## config.mk

```make
export PLATFORM = asap7
export DESIGN_NAME = psum_acc_ctrl_flat
export DESIGN_NICKNAME = d
export VERILOG_FILES = /design/src/rtl/psum_acc_if.sv /design/src/rtl/psum_acc_ctrl.sv /design/src/flat_wrapper.sv
export SDC_FILE = /design/constraint.sdc
export NUM_CORES = 1
export LEC_CHECK = 0
export ABC_AREA = 1
export ABC_CLOCK_PERIOD_IN_PS = 450
export BUFFER_PORTS_ARGS = -buffer_cell BUFx2_ASAP7_75t_R
export CORE_MARGIN = 2
export CORE_UTILIZATION = 45
export CORNER = TC
export DETAILED_ROUTE_END_ITERATION = 10
export PLACE_DENSITY = 0.73
export SYNTH_ARGS = -nofsm -noshare
export SYNTH_HDL_FRONTEND = slang
export SYNTH_SLANG_ARGS = --single-unit
```

## constraint.sdc

```tcl
# times in ps, capacitances in fF
create_clock -name clk -period 450 [get_ports clk]
set_clock_uncertainty 15 [all_clocks]
set_input_delay 90 -clock clk [delete_from_list [all_inputs] [get_ports clk]]
set_output_delay 90 -clock clk [all_outputs]
set_load 10 [all_outputs]
```

## src/rtl/psum_acc_if.sv

```systemverilog
// rtl/psum_acc_if.sv - handshake and strobe bundle between issuer, psum FIFO, output writer and psum_acc_ctrl
interface psum_acc_if #(
    parameter int LEN_W  = 8,
    parameter int PASS_W = 10
);
    logic              start;
    logic [LEN_W-1:0]  cfg_len;
    logic [PASS_W-1:0] cfg_passes;
    logic              pe_valid;
    logic              pe_ready;
    logic              fifo_full;
    logic              fifo_rd_en;
    logic              fifo_wr_en;
    logic              fifo_zero_sel;
    logic              out_valid;
    logic              out_last;
    logic              busy;
    logic              done;
    logic              err;

    modport slave (
        input  start, cfg_len, cfg_passes, pe_valid, fifo_full,
        output pe_ready, fifo_rd_en, fifo_wr_en, fifo_zero_sel,
               out_valid, out_last, busy, done, err
    );

    modport master (
        output start, cfg_len, cfg_passes, pe_valid, fifo_full,
        input  pe_ready, fifo_rd_en, fifo_wr_en, fifo_zero_sel,
               out_valid, out_last, busy, done, err
    );
endinterface

```

## src/rtl/psum_acc_ctrl.sv

```systemverilog
// rtl/psum_acc_ctrl.sv - pass/position sequencer and tag pipeline driving the psum adder tree and FIFO
module psum_acc_ctrl #(
    parameter int ADDER_LAT = 3,
    parameter int LEN_W     = 8,
    parameter int PASS_W    = 10
) (
    input  logic      clk,
    input  logic      rst_n,
    psum_acc_if.slave bus
);
    localparam int STALL_W = $clog2(ADDER_LAT + 1);

    typedef enum logic [1:0] {IDLE, RUN, DRAIN, DONE} state_t;

    typedef struct packed {
        logic valid;
        logic first;
        logic last_pass;
        logic last_pos;
    } tag_t;

    state_t            state_q, state_d;
    logic [LEN_W-1:0]  len_q, pos_q;
    logic [PASS_W-1:0] passes_q, pass_q;
    logic [STALL_W-1:0] stall_q, stall_load;
    tag_t              tag_q [ADDER_LAT];
    tag_t              new_tag, out_tag;
    logic              err_q;

    logic start_ok, zero_cfg, accept, pos_last, pass_last;
    logic ready, busy, rd_en, wr_en, zero_sel, out_valid, out_last;

    assign start_ok  = (state_q == IDLE) && bus.start;
    assign zero_cfg  = (bus.cfg_len == '0) || (bus.cfg_passes == '0);
    assign ready     = (state_q == RUN) && (stall_q == '0);
    assign accept    = bus.pe_valid && ready;
    assign pos_last  = (pos_q == len_q - 1'b1);
    assign pass_last = (pass_q == passes_q - 1'b1);
    assign busy      = (state_q != IDLE);

    // Rows shorter than the adder latency must wait so a FIFO entry is written before it is popped again
    always_comb begin
        stall_load = '0;
        if (len_q < LEN_W'(ADDER_LAT))
            stall_load = STALL_W'(LEN_W'(ADDER_LAT) - len_q);
    end

    always_comb begin
        new_tag           = '0;
        new_tag.valid     = accept;
        new_tag.first     = accept && (pass_q == '0);
        new_tag.last_pass = accept && pass_last;
        new_tag.last_pos  = accept && pos_last;
    end

    always_ff @(posedge clk or negedge rst_n) begin
        if (!rst_n) state_q <= IDLE;
        else        state_q <= state_d;
    end

    always_comb begin
        state_d = state_q;
        case (state_q)
            IDLE:  if (bus.start) state_d = zero_cfg ? DONE : RUN;
            RUN:   if (accept && pos_last && pass_last) state_d = DRAIN;
            // The final tag one stage before the tree output means the last result lands next cycle
            DRAIN: if (tag_q[ADDER_LAT-2].valid && tag_q[ADDER_LAT-2].last_pass &&
                       tag_q[ADDER_LAT-2].last_pos) state_d = DONE;
            DONE:  state_d = IDLE;
            default: state_d = IDLE;
        endcase
    end

    always_ff @(posedge clk or negedge rst_n) begin
        if (!rst_n) begin
            len_q    <= '0;
            passes_q <= '0;
            pos_q    <= '0;
            pass_q   <= '0;
            stall_q  <= '0;
        end else if (start_ok) begin
            len_q    <= bus.cfg_len;
            passes_q <= bus.cfg_passes;
            pos_q    <= '0;
            pass_q   <= '0;
            stall_q  <= '0;
        end else if (accept) begin
            if (pos_last) begin
                pos_q <= '0;
                if (!pass_last) begin
                    pass_q  <= pass_q + 1'b1;
                    stall_q <= stall_load;
                end
            end else begin
                pos_q <= pos_q + 1'b1;
            end
        end else if (stall_q != '0) begin
            stall_q <= stall_q - 1'b1;
        end
    end

    always_ff @(posedge clk or negedge rst_n) begin
        if (!rst_n) begin
            for (int i = 0; i < ADDER_LAT; i++) tag_q[i] <= '0;
        end else begin
            tag_q[0] <= new_tag;
            for (int i = 1; i < ADDER_LAT; i++) tag_q[i] <= tag_q[i-1];
        end
    end

    assign out_tag   = tag_q[ADDER_LAT-1];
    assign rd_en     = tag_q[0].valid && !tag_q[0].first;
    assign zero_sel  = busy && (!tag_q[1].valid || tag_q[1].first);
    assign out_valid = out_tag.valid && out_tag.last_pass;
    assign out_last  = out_valid && out_tag.last_pos;
    assign wr_en     = out_tag.valid && !out_tag.last_pass;

    always_ff @(posedge clk or negedge rst_n) begin
        if (!rst_n)               err_q <= 1'b0;
        else if (start_ok)        err_q <= zero_cfg;
        else if (wr_en && bus.fifo_full) err_q <= 1'b1;
    end

    assign bus.pe_ready      = ready;
    assign bus.fifo_rd_en    = rd_en;
    assign bus.fifo_wr_en    = wr_en;
    assign bus.fifo_zero_sel = zero_sel;
    assign bus.out_valid     = out_valid;
    assign bus.out_last      = out_last;
    assign bus.busy          = busy;
    assign bus.done          = (state_q == DONE);
    assign bus.err           = err_q;
endmodule
```

## src/flat_wrapper.sv

```systemverilog
// flat-port wrapper written by rule: the top's interface ports become plain ports
module psum_acc_ctrl_flat 
#(
    parameter int ADDER_LAT = 3,
    parameter int LEN_W     = 8,
    parameter int PASS_W    = 10
)
  (clk, rst_n, bus_start, bus_cfg_len, bus_cfg_passes, bus_pe_valid, bus_fifo_full, bus_pe_ready, bus_fifo_rd_en, bus_fifo_wr_en, bus_fifo_zero_sel, bus_out_valid, bus_out_last, bus_busy, bus_done, bus_err);
  psum_acc_if #(.LEN_W(LEN_W), .PASS_W(PASS_W)) bus_i ();
  input  logic clk;
  input  logic rst_n;
  input wire logic [$bits(bus_i.start)-1:0] bus_start;
  input wire logic [$bits(bus_i.cfg_len)-1:0] bus_cfg_len;
  input wire logic [$bits(bus_i.cfg_passes)-1:0] bus_cfg_passes;
  input wire logic [$bits(bus_i.pe_valid)-1:0] bus_pe_valid;
  input wire logic [$bits(bus_i.fifo_full)-1:0] bus_fifo_full;
  output wire logic [$bits(bus_i.pe_ready)-1:0] bus_pe_ready;
  output wire logic [$bits(bus_i.fifo_rd_en)-1:0] bus_fifo_rd_en;
  output wire logic [$bits(bus_i.fifo_wr_en)-1:0] bus_fifo_wr_en;
  output wire logic [$bits(bus_i.fifo_zero_sel)-1:0] bus_fifo_zero_sel;
  output wire logic [$bits(bus_i.out_valid)-1:0] bus_out_valid;
  output wire logic [$bits(bus_i.out_last)-1:0] bus_out_last;
  output wire logic [$bits(bus_i.busy)-1:0] bus_busy;
  output wire logic [$bits(bus_i.done)-1:0] bus_done;
  output wire logic [$bits(bus_i.err)-1:0] bus_err;
  assign bus_i.start = bus_start;
  assign bus_i.cfg_len = bus_cfg_len;
  assign bus_i.cfg_passes = bus_cfg_passes;
  assign bus_i.pe_valid = bus_pe_valid;
  assign bus_i.fifo_full = bus_fifo_full;
  assign bus_pe_ready = bus_i.pe_ready;
  assign bus_fifo_rd_en = bus_i.fifo_rd_en;
  assign bus_fifo_wr_en = bus_i.fifo_wr_en;
  assign bus_fifo_zero_sel = bus_i.fifo_zero_sel;
  assign bus_out_valid = bus_i.out_valid;
  assign bus_out_last = bus_i.out_last;
  assign bus_busy = bus_i.busy;
  assign bus_done = bus_i.done;
  assign bus_err = bus_i.err;
  psum_acc_ctrl #(.ADDER_LAT(ADDER_LAT), .LEN_W(LEN_W), .PASS_W(PASS_W)) u_core (.clk(clk), .rst_n(rst_n), .bus(bus_i));
endmodule
```

==> flow_metrics.py, run 1 <==
metrics = {
    "sta": {
        "period_share_pct": 89.6,
        "totalNegativeSetupSlack_ps": 0,
        "post-route-min-period_ps": 403,
        "fin_worst_hold_slack_ps": 29.9,
        "finalHoldViolCount": 0,
        "timing.final.setup_violations": 0,
        "slew-limit-headroom_pct": 24.9,
        "max_slew.worst_pin.slew_ps": 240,
        "grt_setup_unrepaired": "no",
        "max_freq_ghz": 2.48,
        "timing_max_transition_violations_final": 0,
    },
    "critical_path": {
        "critical_path_class": "reg -> reg",
        "worstSetupEndpointType": "flip-flop",
        "cp-start-kind": "flip-flop",
        "reg2reg_to": "u_core.stall_q[1]",
        "cp.arrival_ps": 433,
        "ff2ff_path_depth": 12,
        "worst-path-max-fanout": 8,
        "cp_data_required_time_ps": 480,
        "rr_startpoint": "u_core.len_q[0]",
        "r2r_slack_ps": 47,
        "setup.worst_path.start": "u_core.len_q[0]",
        "worstSetupEndpoint": "u_core.stall_q[1]",
    },
    "clock_network": {
        "path_clk_slew_ps": 33,
        "number_of_clock_buffers_inserted_by_tritoncts": 5,
        "clock_path_buffers": 2,
        "clock-sinks": 52,
        "post-cts-setup-buffer-count": 0,
        "cts-resized-gates": 0,
        "cts-htree-levels": 2,
        "cts.root.buffer_cell": "BUFx4",
        "cts_tree": "done",
        "cts_hold_repair.buffers": 0,
        "worstSkewPairLatency_ps": 61,
    },
    "final_layout": {
        "final_common_cell": "NOR2x1",
        "layout-drive-gt1-share_pct": 22.6,
        "final_cell_mix": "53 x NOR2x1, 52 x DFFASRHQNx1, 52 x TIEHIx1",
        "antenna_cells": 0,
        "layout-area-overhead-vs-synth_pct": 13.4,
        "final_nets": 483,
    },
    "power": {
        "power.density_cell_area_mw_per_mm2": 12900,
        "leakagePower_nw": 36.8,
        "power.ir.vdd_worst_mv": 5.87,
    },
    "routing": {
        "drc": 0,
        "first_iter_violations": 74,
        "drt_pre_antenna_iters": 2,
        "routed-via-count": 3349,
        "routed_length_on_m2_um": 327,
        "m4WireLength_um": 53,
        "vias_per_cell": 6.21,
        "detail-route-antenna-nets": 0,
        "wl_per_cell_um": 1.62,
        "wl_um": 875,
        "wl_m3_um": 467,
    },
    "die": {
        "fp-row-count": 39,
        "dieWidth_um": 14.7,
        "die_area_um2": 218,
        "floorplan.initialDensity_pct": 46.2,
        "top_level_ports": 32,
        "core_region_area_um2": 113,
        "die_h_um": 14.7,
    },
    "grt": {
        "largest_net_degree_at_the_start_of_global_routing": 53,
        "groute.usage.overall_pct": 4.97,
        "grt_overflow": 0,
        "grt_pass1_vias": 3152,
        "grt_first_pass_wirelength_um": 1440,
    },
    "worst_hold_path": {
        "worstHoldPathType": "reg -> reg",
    },
    "synthesis": {
        "top_ff_cell_synth": "DFFASRHQNx1",
        "mapped_cell_area_um2": 52.0,
        "ys_types": 37,
        "ys_seq_elements": 52,
        "yosys.area.top_type_share_pct": 37.9,
        "yosys-top-cells-area": "DFFASRHQNx1 38%, NOR2x1 8.9%, NAND2x1 6.6%, XOR2x2 6.2%, AOI21x1 4.9%",
        "async_reset_ff_share_pct": 100,
        "yosys_warnings": 1,
        "post_synth_inst_count": 379,
        "synth.largest_area_cell": "DFFASRHQNx1",
        "syn_area_per_cell_um2": 0.137,
        "synth_seq_area_share_pct": 37.9,
    },
    "placement": {
        "gpl.final_weighted_congestion": 0.538,
        "detailed_place_hpwl_um": 693,
        "place.port_buffers": 31,
    },
    "job": {
        "cap_violations": 0,
    },
    "run_status": {
        "run_status": "finished, final reports clean",
    },
}
[per-stage QoR]
step	setup WS, ps	instances	power, mW	utilization [%]	instance area, um^2
6_report	46.7	539	0.762	52.4	59.0
5_1_grt	28.3	539	0.795	52.4	59.0
4_1_cts	45.2	539	0.767	52.4	59.0
3_5_place_dp	53.7	531	0.693	51.5	57.9
3_3_place_gp	59.3	531	0.689	51.5	57.9
2_1_floorplan	85.9	430	0.660	-	54.2
[worst max-delay path, stage by stage, from the launching register on]
cell         delay (ps)
DFFASRHQNx1          98
NAND2x2              36
NOR2x2               31
NAND2x1              19
NAND2x1              15
NAND2x1              15
NAND2x1              16
NOR2x2               20
NAND2x2              17
NOR2x2               17
OAI21x1              37
NAND2x2              25
AND2x4               22
[logic make-up (layout without fill, tap and decap cells)]
logic type | after synthesis | in the layout | share of synthesized area [%]
flip-flops | 52 | 52 | 37.9
buffers and inverters | 64 | 95 | 6.67
XOR/XNOR | 24 | 24 | 7.43
AND/OR/NAND/NOR | 158 | 158 | 31.2
other | 1 | 52 | 0.0841
AO/OA/AOI/OAI | 80 | 80 | 16.7
[cell type report]
cell class	instances	area, um^2
fill	573	53.6
tap	78	2.27
clock inverter	3	0.525
sequential	52	19.7
inverter	52	2.29
timing repair buffer	35	2.61
multi-input combinational	262	28.8
clock buffer	5	0.510
tie	52	2.27
[synthesized netlist by cell type, drive strengths merged, types with 4 or more instances]
| cell type | instances |
|---|---|
| XOR2 | 21 |
| AO21 | 26 |
| NAND3 | 6 |
| AOI21 | 22 |
| DFFASRHQN | 52 |
| NOR3 | 7 |
| OR4 | 6 |
| NOR2 | 61 |
| INV | 52 |
| BUF | 12 |
| AND2 | 11 |
| AND3 | 11 |
| OAI21 | 22 |
| AND4 | 4 |
| NAND2 | 45 |
[registers in the layout, summed over array words and instances (netlist names)]
name / count
u_core.state_q: 2
u_core.pos_q: 8
u_core.out_tag: 3
u_core.bus.err: 1
u_core.pass_q: 10
u_core.tag_q: 8
u_core.stall_q: 2
u_core.passes_q: 10
u_core.len_q: 8
[how the worst min path moves through the flow]
| stage | depth (start not counted) | from | to |
|---|---|---|---|
| 4_1_cts | 2 | bus_cfg_passes[9] | u_core.passes_q[9] |
| 3_3_place_gp | 1 | u_core.tag_q[8] | u_core.tag_q[4] |
| 2_1_floorplan | 1 | u_core.tag_q[8] | u_core.tag_q[4] |
| 3_5_place_dp | 1 | u_core.tag_q[8] | u_core.tag_q[4] |
| 6_report | 1 | u_core.tag_q[8] | u_core.tag_q[4] |
| 5_1_grt | 2 | bus_cfg_passes[9] | u_core.passes_q[9] |
[metal layers]
| layer | global-route usage, % | share of wire, % |
|---|---|---|
| M7 | 0 | 0 |
| M6 | 0 | 0 |
| M5 | 1.30 | 3.0 |
| M4 | 1.17 | 6.1 |
| M3 | 10.9 | 53 |
| M2 | 10.6 | 37 |
[where the power goes]
part	leakage [nW]	internal, mW	switching (mW)
logic	27.7	0.196	0.263
registers	8.13	0.164	0.0645
clock network	0.995	0.0250	0.0501
Note: power is estimated with default switching activity, not from simulation.
==> inputs of run 2 (changes only) <==
==> constraint.sdc (replaced) <==
# times in ps, capacitances in fF
create_clock -name clk -period 450 [get_ports clk]
set_clock_uncertainty 15 [all_clocks]
set_input_delay 22.5 -clock clk [delete_from_list [all_inputs] [get_ports clk]]
set_output_delay 22.5 -clock clk [all_outputs]
set_load 10 [all_outputs]
==> run 2 against run 1 <==
The flow now finishes with violations (hold timing). Critical path depth shrank 1. Worst setup slack lost 1.9 ps. Count of clock-buffer cells in the layout did not move. Sequential power barely moved. Cell count is 11% higher. Via count increased by 7.3%. Non-clock buffer count is 59 higher. Die area unchanged. Hold slack lost 30 ps. Combinational power is 8.1% higher. Register-to-register slack worse by 2 ps.
==> flow_metrics.py, run 2 (synthesis results as in run 1) <==
metrics = {
    "critical_path": {
        "critical_path_class": "reg -> reg",
        "worst_path_top_cell_family_by_delay": "simple AND/OR/NAND/NOR gates",
        "slowest_stage_delay_on_critical_path_ps": 97,
        "worstSetupEndpointType": "flip-flop",
        "cp.arrival_ps": 432,
        "cp_data_required_time_ps": 477,
        "worst-path-max-fanout": 9,
        "crit_chain": "NAND2x2, NOR2x2, NAND2x1, NAND2x1, NAND2x1, NAND2x1, NOR2x2, NAND3x2, AOI21x1, NOR2x1, NOR2x1",
        "worstPathBufferInverterCount": 0,
        "timing.critical_path.slowest_stage_cell": "DFFASRHQNx1",
        "worst_path_most_repeated_cell": "NAND2x1",
        "cp-start-kind": "flip-flop",
    },
    "routing": {
        "drc": 0,
        "drt_pre_antenna_iters": 3,
        "vias_per_cell": 6.01,
        "wl_um": 952,
        "first_iter_violations": 97,
        "routed-via-count": 3595,
        "wl_per_cell_um": 1.59,
        "detail-route-antenna-nets": 0,
    },
    "job": {
        "cap_violations": 0,
    },
    "final_layout": {
        "layout-drive-gt1-share_pct": 31.3,
        "final_common_cell": "BUFx2",
        "filler_cell_count": 578,
        "final_nets": 542,
        "layout-area-overhead-vs-synth_pct": 21.6,
        "final_cell_mix": "91 x BUFx2, 53 x NOR2x1, 52 x DFFASRHQNx1, 52 x TIEHIx1, 51 x INVx1",
        "layout_top_registers": "u_core.pass_q: 10 flops, u_core.passes_q: 10 flops",
        "antenna_cells": 0,
        "stdcell_count": 598,
    },
    "clock_network": {
        "number_of_clock_buffers_inserted_by_tritoncts": 5,
        "path_clk_slew_ps": 33,
        "worstSkewPairLatency_ps": 61,
        "cts-htree-levels": 2,
        "cts_tree": "done",
        "clock-sinks": 52,
        "cts.root.buffer_cell": "BUFx4",
        "clock_path_buffers": 2,
    },
    "grt": {
        "globalRoute.busiestLayer": "M3",
        "m2_usage_pct": 11.5,
        "grt_overflow": 0,
        "m4_usage_pct": 1.49,
        "grt_pass1_vias": 3534,
        "m3_demand_to_capacity_share_in_global_routing_pct": 12.4,
        "largest_net_degree_at_the_start_of_global_routing": 53,
        "grt_first_pass_wirelength_um": 1610,
        "groute.usage.overall_pct": 5.53,
    },
    "sta": {
        "timing_max_transition_violations_final": 0,
        "finalHoldViolCount": 1,
        "slew-limit-headroom_pct": 26.8,
        "timing.final.setup_violations": 0,
        "fin_worst_hold_slack_ps": -0.396,
        "post-route-min-period_ps": 405,
        "grt_setup_unrepaired": "no",
        "max_freq_ghz": 2.47,
        "totalNegativeSetupSlack_ps": 0,
        "max_slew.worst_pin.slew_ps": 234,
        "period_share_pct": 90.0,
    },
    "die": {
        "fp-row-count": 39,
        "top_level_ports": 32,
        "die_h_um": 14.7,
        "dieWidth_um": 14.7,
        "floorplan.initialDensity_pct": 46.2,
        "core_region_area_um2": 113,
        "die_area_um2": 218,
    },
    "run_status": {
        "violations": "hold timing",
        "run_status": "complete, but fails checks",
    },
    "placement": {
        "detailed_place_hpwl_um": 707,
        "place.port_buffers": 31,
        "gpl.final_weighted_congestion": 0.539,
        "post-place-cells": 530,
    },
    "power": {
        "power.density_cell_area_mw_per_mm2": 12600,
        "power.ir.vdd_worst_mv": 6.45,
        "leakagePower_nw": 40.8,
    },
    "worst_hold_path": {
        "worstHoldPathType": "in -> reg",
    },
}
-- run 2: changes by cell type in the layout (fill, tap and decap cells not counted) --
cell,before,now
BUFx2,31,91
BUFx3,4,3
-- run 2: routing by layer --
metal  routed length, um  up-vias
M3                   516      139
M2                   339     1997
M4                    68       26
M5                    28        0
M6                     0        0
M7                     0        -
M1                     -     1433
-- run 2: through the flow --
stage	area, um^2	hold slack [ps]	total power, mW	utilization [%]	setup WS (ps)
2_1_floorplan	54.2	-13.7	0.660	-	85.9
4_1_cts	63.2	0.187	0.801	56.1	44.8
3_3_place_gp	57.8	33.1	0.689	51.4	58.0
3_5_place_dp	57.8	33.6	0.695	51.4	48.3
5_1_grt	63.2	0.253	0.834	56.2	25.8
6_report	63.2	-0.396	0.800	56.2	44.9
-- run 2: final timing paths --
path                                 start                  to  slack (ps)  cells after the start
max                        u_core.len_q[0]    u_core.pass_q[0]          45                     11
min                         bus_cfg_len[0]     u_core.len_q[0]        -0.4                      4
max reg2reg                u_core.len_q[0]    u_core.pass_q[0]          45                     11
min reg2reg                u_core.tag_q[8]     u_core.tag_q[4]          31                      1
max in group asynchronous            rst_n     u_core.tag_q[9]         368                      2
min in group asynchronous            rst_n  u_core.passes_q[3]           4                      2
-- run 2: final cells by class --
type	count	area, um^2	share of cell area, %
multi-input combinational	262	28.8	45.5
sequential	52	19.7	31.2
timing repair buffer	94	6.90	10.9
inverter	52	2.29	3.62
tap	78	2.27	3.60
tie	52	2.27	3.60
clock inverter	3	0.525	0.830
clock buffer	5	0.510	0.807
-- run 2: report_power, final --
group          internal, mW  switching, mW
Clock                0.0250         0.0498
Sequential            0.164         0.0648
Combinational         0.221          0.275
-- run 2: worst reg2reg max path, stage delays in order (launching register included) --
cell	delay, ps
DFFASRHQNx1	97
NAND2x2	37
NOR2x2	32
NAND2x1	20
NAND2x1	15
NAND2x1	15
NAND2x1	16
NOR2x2	20
NAND3x2	21
AOI21x1	58
NOR2x1	27
NOR2x1	15
-- run 2: timing repair --
item / 4_1_cts / 5_1_grt
resized for setup: 0 / 0
setup buffers: 0 / 0
hold buffers: 59 / 1
endpoints found under the hold margin: 75 / 1
